## src/rtl/hp_rd_arbiter.sv

```systemverilog
// Two-requester AXI4 read arbiter: round-robin whole-burst grants onto one HP
// slave port, one burst in flight, R beats routed back to the burst owner.
module hp_rd_arbiter #(
    parameter int ADDR_WIDTH = 40,
    parameter int DATA_WIDTH = 128,
    parameter int ID_WIDTH   = 4
) (
    input  logic                  clk,
    input  logic                  rstn,

    input  logic                  s0_arvalid,
    output logic                  s0_arready,
    input  logic [ADDR_WIDTH-1:0] s0_araddr,
    input  logic [7:0]            s0_arlen,
    input  logic [ID_WIDTH-1:0]   s0_arid,
    output logic [DATA_WIDTH-1:0] s0_rdata,
    output logic [1:0]            s0_rresp,
    output logic                  s0_rlast,
    output logic                  s0_rvalid,
    input  logic                  s0_rready,

    input  logic                  s1_arvalid,
    output logic                  s1_arready,
    input  logic [ADDR_WIDTH-1:0] s1_araddr,
    input  logic [7:0]            s1_arlen,
    input  logic [ID_WIDTH-1:0]   s1_arid,
    output logic [DATA_WIDTH-1:0] s1_rdata,
    output logic [1:0]            s1_rresp,
    output logic                  s1_rlast,
    output logic                  s1_rvalid,
    input  logic                  s1_rready,

    output logic                  m_arvalid,
    input  logic                  m_arready,
    output logic [ADDR_WIDTH-1:0] m_araddr,
    output logic [7:0]            m_arlen,
    output logic [ID_WIDTH-1:0]   m_arid,
    output logic [2:0]            m_arsize,
    output logic [1:0]            m_arburst,
    output logic [3:0]            m_arcache,
    output logic [2:0]            m_arprot,
    input  logic [DATA_WIDTH-1:0] m_rdata,
    input  logic [1:0]            m_rresp,
    input  logic                  m_rlast,
    input  logic                  m_rvalid,
    output logic                  m_rready,

    output logic                  o_busy,
    output logic                  o_owner,
    output logic                  o_len_err,
    output logic [1:0]            o_dbg_state
);

    // Handshakes: a transfer happens on any rising clk edge where valid && ready.
    // Valid never waits on ready; the R path is purely combinational.

    localparam logic [2:0] AR_SIZE = 3'($clog2(DATA_WIDTH / 8));

    typedef enum logic [1:0] {
        ST_IDLE = 2'd0,
        ST_ADDR = 2'd1,
        ST_DATA = 2'd2
    } state_t;

    state_t                state_q, state_d;
    logic                  last_grant_q, last_grant_d;
    logic                  owner_q, owner_d;
    logic [ADDR_WIDTH-1:0] araddr_q, araddr_d;
    logic [7:0]            arlen_q, arlen_d;
    logic [ID_WIDTH-1:0]   arid_q, arid_d;
    logic [7:0]            beat_cnt_q, beat_cnt_d;
    logic                  len_err_q, len_err_d;

    logic winner;
    logic grant;
    logic rready_sel;
    logic r_beat;

    always_comb begin
        state_d      = state_q;
        last_grant_d = last_grant_q;
        owner_d      = owner_q;
        araddr_d     = araddr_q;
        arlen_d      = arlen_q;
        arid_d       = arid_q;
        beat_cnt_d   = beat_cnt_q;
        len_err_d    = 1'b0;
        s0_rvalid    = 1'b0;
        s1_rvalid    = 1'b0;
        rready_sel   = 1'b0;
        r_beat       = 1'b0;

        // Under contention the port that did not win last time goes next.
        winner = (s0_arvalid && s1_arvalid) ? ~last_grant_q : s1_arvalid;
        grant  = (state_q == ST_IDLE) && (s0_arvalid || s1_arvalid);

        s0_arready = grant && !winner;
        s1_arready = grant && winner;

        case (state_q)
            ST_IDLE: begin
                if (grant) begin
                    araddr_d     = winner ? s1_araddr : s0_araddr;
                    arlen_d      = winner ? s1_arlen  : s0_arlen;
                    arid_d       = winner ? s1_arid   : s0_arid;
                    last_grant_d = winner;
                    owner_d      = winner;
                    beat_cnt_d   = 8'd0;
                    state_d      = ST_ADDR;
                end
            end
            ST_ADDR: begin
                if (m_arready) begin
                    state_d = ST_DATA;
                end
            end
            ST_DATA: begin
                rready_sel = owner_q ? s1_rready : s0_rready;
                s0_rvalid  = !owner_q && m_rvalid;
                s1_rvalid  = owner_q && m_rvalid;
                r_beat     = m_rvalid && rready_sel;
                if (r_beat) begin
                    beat_cnt_d = beat_cnt_q + 8'd1;
                    if (m_rlast) begin
                        // beat_cnt_q counts beats before this one, so it must equal arlen.
                        len_err_d = (beat_cnt_q != arlen_q);
                        state_d   = ST_IDLE;
                    end
                end
            end
            default: begin
                state_d = ST_IDLE;
            end
        endcase
    end

    always_ff @(posedge clk) begin
        if (!rstn) begin
            state_q      <= ST_IDLE;
            last_grant_q <= 1'b1;
            owner_q      <= 1'b0;
            araddr_q     <= '0;
            arlen_q      <= '0;
            arid_q       <= '0;
            beat_cnt_q   <= '0;
            len_err_q    <= 1'b0;
        end else begin
            state_q      <= state_d;
            last_grant_q <= last_grant_d;
            owner_q      <= owner_d;
            araddr_q     <= araddr_d;
            arlen_q      <= arlen_d;
            arid_q       <= arid_d;
            beat_cnt_q   <= beat_cnt_d;
            len_err_q    <= len_err_d;
        end
    end

    assign m_arvalid   = (state_q == ST_ADDR);
    assign m_araddr    = araddr_q;
    assign m_arlen     = arlen_q;
    assign m_arid      = arid_q;
    assign m_arsize    = AR_SIZE;
    assign m_arburst   = 2'b01;
    assign m_arcache   = 4'b0011;
    assign m_arprot    = 3'b000;
    assign m_rready    = rready_sel;

    // Data, resp and last fan out to both ports; only rvalid is qualified by owner.
    assign s0_rdata    = m_rdata;
    assign s0_rresp    = m_rresp;
    assign s0_rlast    = m_rlast;
    assign s1_rdata    = m_rdata;
    assign s1_rresp    = m_rresp;
    assign s1_rlast    = m_rlast;

    assign o_busy      = (state_q != ST_IDLE);
    assign o_owner     = owner_q;
    assign o_len_err   = len_err_q;
    assign o_dbg_state = state_q;

endmodule

```

## config.mk

```make
export PLATFORM = asap7
export DESIGN_NAME = hp_rd_arbiter
export DESIGN_NICKNAME = d
export VERILOG_FILES = /design/src/rtl/hp_rd_arbiter.sv
export SDC_FILE = /design/constraint.sdc
export NUM_CORES = 1
export LEC_CHECK = 0
export BUFFER_PORTS_ARGS = -buffer_cell BUFx2_ASAP7_75t_R
export CAP_MARGIN = 20
export CORE_AREA = 1 1 18.9 19.1
export CORNER = BC
export CTS_BUF_LIST = BUFx4_ASAP7_75t_R BUFx8_ASAP7_75t_R BUFx16f_ASAP7_75t_R
export DETAILED_ROUTE_END_ITERATION = 7
export DIE_AREA = 0 0 19.9 20.1
export REMOVE_ABC_BUFFERS = 1
export SLEW_MARGIN = 10
export SYNTH_ARGS = -nofsm -noshare
export SYNTH_HDL_FRONTEND = slang
export SYNTH_SLANG_ARGS = --single-unit
```

## constraint.sdc

```tcl
# times in ps, capacitances in fF
create_clock -name clk -period 180 [get_ports clk]
set_input_delay 27 -clock clk [delete_from_list [all_inputs] [get_ports clk]]
set_output_delay 27 -clock clk [all_outputs]
set_load 2 [all_outputs]
```

## asap7_excerpts/config.mk

```make
# Excerpt of asap7/config.mk
# The design's config.mk overrides what is set with ?=.
export DONT_USE_CELLS          = *x1p*_ASAP7* *xp*_ASAP7*
export DONT_USE_CELLS          += SDF* ICG*
export IO_PLACER_H             ?= M4
export IO_PLACER_V             ?= M5
export PLACE_DENSITY ?= 0.60
export MIN_ROUTING_LAYER       ?= M2
export MIN_CLK_ROUTING_LAYER   ?= M4
export MAX_ROUTING_LAYER       ?= M7
```

## asap7_excerpts/tech.lef

```lef
# Excerpt of asap7/lef/asap7_tech_1x_201209.lef
LAYER M2
  TYPE ROUTING ;
  DIRECTION HORIZONTAL ;
  WIDTH 0.018 ;
  PITCH 0.045 0.036 ;
END M2
LAYER M3
  TYPE ROUTING ;
  DIRECTION VERTICAL ;
  PITCH 0.036 ;
  WIDTH 0.018 ;
END M3
LAYER M4
  TYPE ROUTING ;
  DIRECTION HORIZONTAL ;
  PITCH 0.048 ;
  WIDTH 0.024 ;
END M4
LAYER M5
  TYPE ROUTING ;
  DIRECTION VERTICAL ;
  PITCH 0.048 ;
  WIDTH 0.024 ;
END M5
LAYER M6
  TYPE ROUTING ;
  DIRECTION HORIZONTAL ;
  PITCH 0.064 ;
  WIDTH 0.032 ;
END M6
LAYER M7
  TYPE ROUTING ;
  DIRECTION VERTICAL ;
  PITCH 0.064 ;
  WIDTH 0.032 ;
  TYPE ROUTING ;
  DIRECTION VERTICAL ;
END M7
# Excerpt of asap7/lef/asap7sc7p5t_28_R_1x_220121a.lef
SITE asap7sc7p5t
  CLASS CORE ;
  SIZE 0.054 BY 0.270 ;
END asap7sc7p5t
```

## asap7_excerpts/setRC.tcl

```tcl
# Excerpt of asap7/setRC.tcl
# Resistance in kohm and capacitance in fF, per um of wire. Final timing uses extracted values instead.
set_layer_rc -layer M2 -resistance 4.62311E-02 -capacitance 1.84542E-01
set_layer_rc -layer M3 -resistance 3.63251E-02 -capacitance 1.53955E-01
set_layer_rc -layer M4 -resistance 2.03083E-02 -capacitance 1.89434E-01
set_layer_rc -layer M5 -resistance 1.93005E-02 -capacitance 1.71593E-01
set_layer_rc -layer M6 -resistance 1.18619E-02 -capacitance 1.76146E-01
set_layer_rc -layer M7 -resistance 1.25311E-02 -capacitance 1.47030E-01
set_wire_rc -signal -resistance 3.23151E-02 -capacitance 1.73323E-01
set_wire_rc -clock -resistance 5.13971E-02 -capacitance 1.44549E-01
```

## asap7_excerpts/cells.lib

```liberty
/* An excerpt, not the whole library; the values are those that the flow read. It holds, for a
   selection of cell families, the type with the most total area after synthesis. Some cells of the
   worst setup path after layout are included. Some of that path's arcs have their delay table, with
   only the index points near the path's slews and loads. All files have the units and conditions of
   the first. Everything else is left out. */
/* asap7/lib/NLDM/asap7sc7p5t_INVBUF_RVT_FF_nldm_220122.lib.gz */
library (asap7sc7p5t_INVBUF_RVT_FF_nldm_211120) {
  delay_model : table_lookup;
  capacitive_load_unit (1,ff);
  leakage_power_unit : "1pW";
  time_unit : "1ps";
  voltage_unit : "1V";
  nom_temperature : 0;
  nom_voltage : 0.77;
  operating_conditions (PVT_0P77V_0C) {
    process : 1;
    temperature : 0;
    voltage : 0.77;
  }
  lu_table_template (delay_template_7x7_x1) {
    variable_1 : input_net_transition;
    variable_2 : total_output_net_capacitance;
  }
  cell (BUFx2_ASAP7_75t_R) {
    area : 0.0729;
    leakage_power () {
      value : 86.9786;
    }
    pin (Y) {
      direction : output;
      function : "A";
      max_capacitance : 92.16;
    }
    pin (A) {
      direction : input;
      capacitance : 0.577042;
    }
  }
  cell (BUFx3_ASAP7_75t_R) {
    area : 0.08748;
    pin (Y) {
      direction : output;
      function : "A";
      max_capacitance : 92.16;
      timing () {
        related_pin : "A";
        timing_sense : positive_unate;
        timing_type : combinational;
        cell_rise (delay_template_7x7_x1) {
          index_1 ("10, 20, 40");
          index_2 ("1.44, 2.88, 5.76");
          values ( \
            "13.1278, 14.7776, 17.6644", \
            "15.8255, 17.495, 20.3944", \
            "19.397, 21.1285, 24.0605" \
          );
        }
        cell_fall (delay_template_7x7_x1) {
          index_1 ("10, 20");
          index_2 ("2.88, 5.76");
          values ( \
            "15.4008, 18.1104", \
            "18.4813, 21.196" \
          );
        }
      }
    }
    pin (A) {
      direction : input;
      capacitance : 0.693513;
    }
  }
  cell (INVx2_ASAP7_75t_R) {
    area : 0.05832;
    pin (Y) {
      direction : output;
      function : "!A";
      max_capacitance : 92.16;
      timing () {
        related_pin : "A";
        timing_sense : negative_unate;
        timing_type : combinational;
        cell_fall (delay_template_7x7_x1) {
          index_1 ("5, 10");
          index_2 ("1.44, 2.88, 5.76");
          values ( \
            "4.47426, 6.20442, 9.5891", \
            "5.5889, 7.70026, 11.1566" \
          );
        }
      }
    }
    pin (A) {
      direction : input;
      capacitance : 1.32045;
    }
  }
}
/* asap7/lib/NLDM/asap7sc7p5t_OA_RVT_FF_nldm_211120.lib.gz */
library (asap7sc7p5t_OA_RVT_FF_nldm_211120) {
  cell (OA21x2_ASAP7_75t_R) {
    area : 0.10206;
    leakage_power () {
      value : 118.393;
    }
    pin (Y) {
      direction : output;
      function : "(A1 * B) + (A2 * B)";
      max_capacitance : 92.16;
    }
    pin (A1) {
      direction : input;
      capacitance : 0.618357;
    }
    pin (A2) {
      direction : input;
      capacitance : 0.64849;
    }
    pin (B) {
      direction : input;
      capacitance : 0.636321;
    }
  }
}
/* asap7/lib/NLDM/asap7sc7p5t_SIMPLE_RVT_FF_nldm_211120.lib.gz */
library (asap7sc7p5t_SIMPLE_RVT_FF_nldm_250407) {
  lu_table_template (delay_template_7x7) {
    variable_1 : input_net_transition;
    variable_2 : total_output_net_capacitance;
  }
  cell (AND2x2_ASAP7_75t_R) {
    area : 0.08748;
    cell_leakage_power : 91.3895;
    leakage_power () {
      value : 91.3895;
    }
    pin (Y) {
      direction : output;
      function : "(A * B)";
      max_capacitance : 92.16;
    }
    pin (A) {
      direction : input;
      capacitance : 0.565527;
    }
    pin (B) {
      direction : input;
      capacitance : 0.577011;
    }
  }
  cell (NOR2x1_ASAP7_75t_R) {
    area : 0.08748;
    pin (Y) {
      direction : output;
      function : "(!A * !B)";
      max_capacitance : 46.08;
      timing () {
        related_pin : "B";
        timing_sense : negative_unate;
        timing_type : combinational;
        cell_rise (delay_template_7x7) {
          index_1 ("5, 10, 20");
          index_2 ("0.72, 1.44");
          values ( \
            "5.97304, 7.93538", \
            "7.35075, 9.4301", \
            "9.11875, 11.9025" \
          );
        }
      }
    }
    pin (A) {
      direction : input;
      capacitance : 1.08944;
    }
    pin (B) {
      direction : input;
      capacitance : 1.10419;
    }
  }
  cell (OR3x1_ASAP7_75t_R) {
    area : 0.08748;
    pin (Y) {
      direction : output;
      function : "(A) + (B) + (C)";
      max_capacitance : 46.08;
      timing () {
        related_pin : "A";
        timing_sense : positive_unate;
        timing_type : combinational;
        cell_fall (delay_template_7x7) {
          index_1 ("5, 10");
          index_2 ("1.44, 2.88");
          values ( \
            "20.5635, 24.8166", \
            "21.7854, 26.045" \
          );
        }
      }
    }
    pin (A) {
      direction : input;
      capacitance : 0.653695;
    }
    pin (B) {
      direction : input;
      capacitance : 0.613187;
    }
    pin (C) {
      direction : input;
      capacitance : 0.646268;
    }
  }
}
/* asap7/lib/NLDM/asap7sc7p5t_SEQ_RVT_FF_nldm_220123.lib */
library (asap7sc7p5t_SEQ_RVT_FF_nldm_220123) {
  lu_table_template (delay_template_7x7) {
    variable_1 : input_net_transition;
    variable_2 : total_output_net_capacitance;
  }
  cell (DFFHQNx1_ASAP7_75t_R) {
    area : 0.2916;
    leakage_power () {
      value : 150.698;
    }
    pin (QN) {
      direction : output;
      function : "IQN";
      max_capacitance : 46.08;
      timing () {
        related_pin : "CLK";
        timing_sense : non_unate;
        timing_type : rising_edge;
        cell_rise (delay_template_7x7) {
          index_1 ("10, 20, 40");
          index_2 ("1.44, 2.88, 5.76");
          values ( \
            "38.6193, 44.0722, 53.2093", \
            "41.225, 46.6707, 55.7888", \
            "44.9369, 50.3807, 59.4977" \
          );
        }
      }
    }
    pin (CLK) {
      direction : input;
      capacitance : 0.52201;
    }
    pin (D) {
      direction : input;
      capacitance : 0.62135;
    }
    ff (IQN,IQNN) {
      clocked_on : "CLK";
      next_state : "!D";
    }
  }
}
```

# Use of the excerpt's cells after synthesis
synth_cell_usage:
  columns: ["cell_type", "count", "area_um2"]
  rows:
  - ["BUFx2", 301, 21.943]
  - ["DFFHQNx1", 65, 18.954]
  - ["AND2x2", 84, 7.348]
  - ["OA21x2", 33, 3.368]
  - ["OR3x1", 31, 2.712]
  - ["NOR2x1", 10, 0.875]
  - ["BUFx3", 3, 0.262]
  - ["INVx2", 1, 0.058]
  - ["types not in the excerpt (20)", 169, 15.076]
  - ["all cells", 697, 70.596]

# Cell delays on the worst setup path of the routed design
# Extracted parasitics: loads include the wires, and delays are computed at the effective capacitance, not at the whole load.
layout_launch:
  path_type: "reg2out"
  launch_clock_arrival_ps: 47.2
layout_arcs:
  columns: ["cell_type", "pins", "edge_in_out", "input_wire_delay_ps", "input_transition_ps", "load_fF", "arc_delay_ps", "out_arrival_ps"]
  rows:
  - ["DFFHQNx1", "CLK->QN", "rise->rise", 0.0, 17.0, 1.75, 41.6, 88.7]
  - ["BUFx3", "A->Y", "rise->rise", 0.1, 19.3, 2.04, 16.3, 105.1]
  - ["INVx2", "A->Y", "rise->fall", 0.1, 7.8, 1.71, 5.4, 110.7]
  - ["OR3x1", "A->Y", "fall->fall", 0.1, 6.4, 1.55, 21.2, 132.0]
  - ["BUFx3", "A->Y", "fall->fall", 0.1, 12.8, 3.22, 16.3, 148.4]
  - ["NOR2x1", "B->Y", "fall->rise", 0.8, 9.7, 1.01, 8.1, 157.3]
  - ["BUFx3", "A->Y", "rise->rise", 0.1, 10.2, 2.89, 14.7, 172.1]
layout_capture:
  arrival_time_ps: 172.5
  required_time_ps: 153.0
  setup_slack_ps: -19.5

==> results.toml <==
[run_status]
status = "finished with violations"
failed_checks = "negative setup slack"

[yosys]
netlist_area_um2 = 70.6
ys_seq_elements = 65
synthTopCellsByArea = "BUFx2, DFFHQNx1, AND2x2"
synth_top_area_share = 0.311
yosys_warnings = 1
ys_seq_area_frac = 0.268
synth_most_common_cell = "BUFx2"
ys.flop_type = "DFFHQNx1"
syn_inst = 697
avgSynthCellArea_um2 = 0.101
synthArstFlopShare = 0
synthDistinctLibCells = 28
yosys-top-cells-count = "BUFx2, AND2x2, INVx1, DFFHQNx1, OA21x2"
yosysTopAreaCell = "BUFx2"

[floorplanning]
initial_utilization = 0.222
die_area_um2 = 400
core-area_um2 = 319
die_h_um = 20.1
num_rows = 66
fp.dieW_um = 19.9
io_pins = 580

[cts]
root_buffer = "BUFx4"
cts_sinks = 65
clk_pin_slew_ps = 17
ctsLongestPathBuffers = 2
cts_htree_levels = 3
cts_buffers = 9
tritoncts = "done"
clk_latency_ps = 47

[route]
drc = 0
wirelength_um = 5380
ant_nets = 0
drt-initial-drc-count = 107
viasPerCell = 7.19
avgRoutedWirePerCell_um = 6.90
vias = 5611
drt_pre_antenna_iters = 4

[sta]
fin_ws_ps = -19.5
finalSetupViolCount = 16
hold_viol = 0
timing.fmax_mhz = 5010
final.period_utilization = 1.11
slew_viol_final = 0
rsz0062_at_grt = "yes"
worstMarginPinSlew_ps = 51.1
relSlewSlack = 0.840
timing.hold.ws_ps = 4.62
clock_skew_ps = 2.81
finalCriticalPeriod_ps = 199

[placed_design]
dp.cells = 739
place.gp.congestion = 0.655
place_area_um2 = 68.8
io_buffers = 177
dp_hpwl_um = 4890

[global_route]
grt_usage = 0.156
grt_pass1_vias = 4864
grt_max_degree = 54
overflow = 0
grt_first_pass_wirelength_um = 6220

[hold_path]
min_to = "beat_cnt_q[0]"
hp-class = "in -> reg"
holdPathStages = 2
min-delay-start = "rstn"

[cells_and_area]
stdcell_area_um2 = 73.6
final_cells = 780
n_antenna_cell = 0
drive_above_1_share = 0.633
finalNetCount = 886
final_core_util = 0.231
syn2layout_area_growth_pct = 4.32

[power_and_ir_drop]
comb_power_share = 0.367
power.switching_uw = 492
power.density_nw_per_um2 = 21900
p_seq_frac = 0.402
p_leak_nw = 48.3
netSwitchingFraction = 0.306
peakVddDrop_mv = 3.68
intPower_mw = 1.12
p_clk_frac = 0.231
p_total_mw = 1.61

[worst_setup_path]
rr_worst_depth = 7
critical_path_class = "reg -> out"
r2r-end = "m_araddr[17]"
regToRegSetupSlack_ps = -5
r2r_start = "o_dbg_state[0]"
start_kind = "register"
cp-end-kind = "primary output"
worstPathMaxFanout = 2
crit_required_ps = 153
critical_path_arrival_ps = 172

[run]
drv_cap = 0
final cells by class:
cell class                      instances  area [um^2]
Clock buffer                           12         1.22
Tie cell                               12        0.525
Inverter                               70         3.11
Fill cell                            1399          245
Multi-Input combinational cell        255         26.7
Timing Repair Buffer                  230         19.0
Clock inverter                          4        0.233
Sequential cell                        65         19.0
Tap cell                              132         3.85
sequential cells by signal, summed over array words and instances, names as in the netlist:
name and cells:
o_owner 1, beat_cnt_q 8, m_arid 4, o_dbg_state 2, m_araddr 40, m_arlen 8
last_grant_q 1, o_len_err 1
through the flow:
step	setup slack, ps	setup TNS, ps
after CTS	-20.4	-88.5
after detailed placement	5.60	0
final	-19.5	-121
after floorplan	-96.2	-2678
after global placement	7.27	0
after global routing	-25.6	-244
layer usage:
| metal | wire [um] | GRT usage | up-vias | part of all wire |
|---|---|---|---|---|
| M7 | 123 | 0.0301 | - | 0.023 |
| M6 | 223 | 0.0623 | 22 | 0.041 |
| M5 | 2050 | 0.362 | 76 | 0.38 |
| M4 | 1520 | 0.238 | 621 | 0.28 |
| M3 | 746 | 0.0830 | 629 | 0.14 |
| M2 | 718 | 0.117 | 2418 | 0.13 |
| M1 | - | - | 1845 | - |
cell usage in the layout (no fill, tap or decap):
cell type  count
NOR3x2         1
INVx2          5
BUFx4         12
DFFHQNx1      65
OR4x1          1
AND3x1         6
BUFx6f        15
OR2x2          1
NOR2x1        10
AND5x2         2
INVx3          1
OA211x2       27
NAND2x1        3
BUFx2        173
OA21x2        33
AND2x4         3
INVx1         68
BUFx12f        1
AO21x1         2
OAI21x1        4
OA31x2         5
OR3x1         31
OR5x1          2
AOI21x1        2
BUFx4f         1
TIELOx1        8
AND2x2        82
TIEHIx1        4
BUFx3         39
AO32x1        27
AND4x1         4
BUFx24         1
AND5x1         1
XOR2x2         8
critical path: stages (launching register included):
cell and delay, ps:
DFFHQNx1 42, BUFx3 16, INVx2 5, OR3x1 21, BUFx3 16, NOR2x1 8
BUFx3 15
timing repair:
| action | 4_1_cts | 5_1_grt |
|---|---|---|
| hold buffers | 1 | 0 |
| setup endpoints to repair | 6 | 13 |
| gates resized for setup | 22 | 12 |
| hold endpoints to repair | 1 | 0 |
| pin swaps | 8 | 16 |
| setup buffers | 14 | 11 |
| cloned | 1 | 2 |
worst max-delay path by stage:
stage | from | end | cells past startpoint
2_1_floorplan | o_dbg_state[1] | beat_cnt_q[4] | 5
3_3_place_gp | o_dbg_state[0] | beat_cnt_q[4] | 6
3_5_place_dp | o_dbg_state[0] | beat_cnt_q[4] | 6
4_1_cts | o_dbg_state[0] | s0_rvalid | 6
5_1_grt | o_dbg_state[0] | s0_rvalid | 6
6_report | o_dbg_state[0] | s0_rvalid | 6
power by group through the flow:
stage | combinational, mW | sequential, mW | clock [mW]
6_report | 0.592 | 0.647 | 0.372
5_1_grt | 0.618 | 0.649 | 0.393
4_1_cts | 0.572 | 0.647 | 0.377
3_5_place_dp | 0.540 | 0.667 | 0
3_3_place_gp | 0.539 | 0.667 | 0
2_1_floorplan | 0.325 | 0.665 | 0
logic make-up after synthesis:
kind of cell / synth area share
buffers and inverters: 0.360
flip-flops: 0.268
other: 0.00124
XOR/XNOR: 0.0182
AND/OR/NAND/NOR: 0.187
AO/OA/AOI/OAI: 0.165
Note: power is estimated with default switching activity, not from simulation.
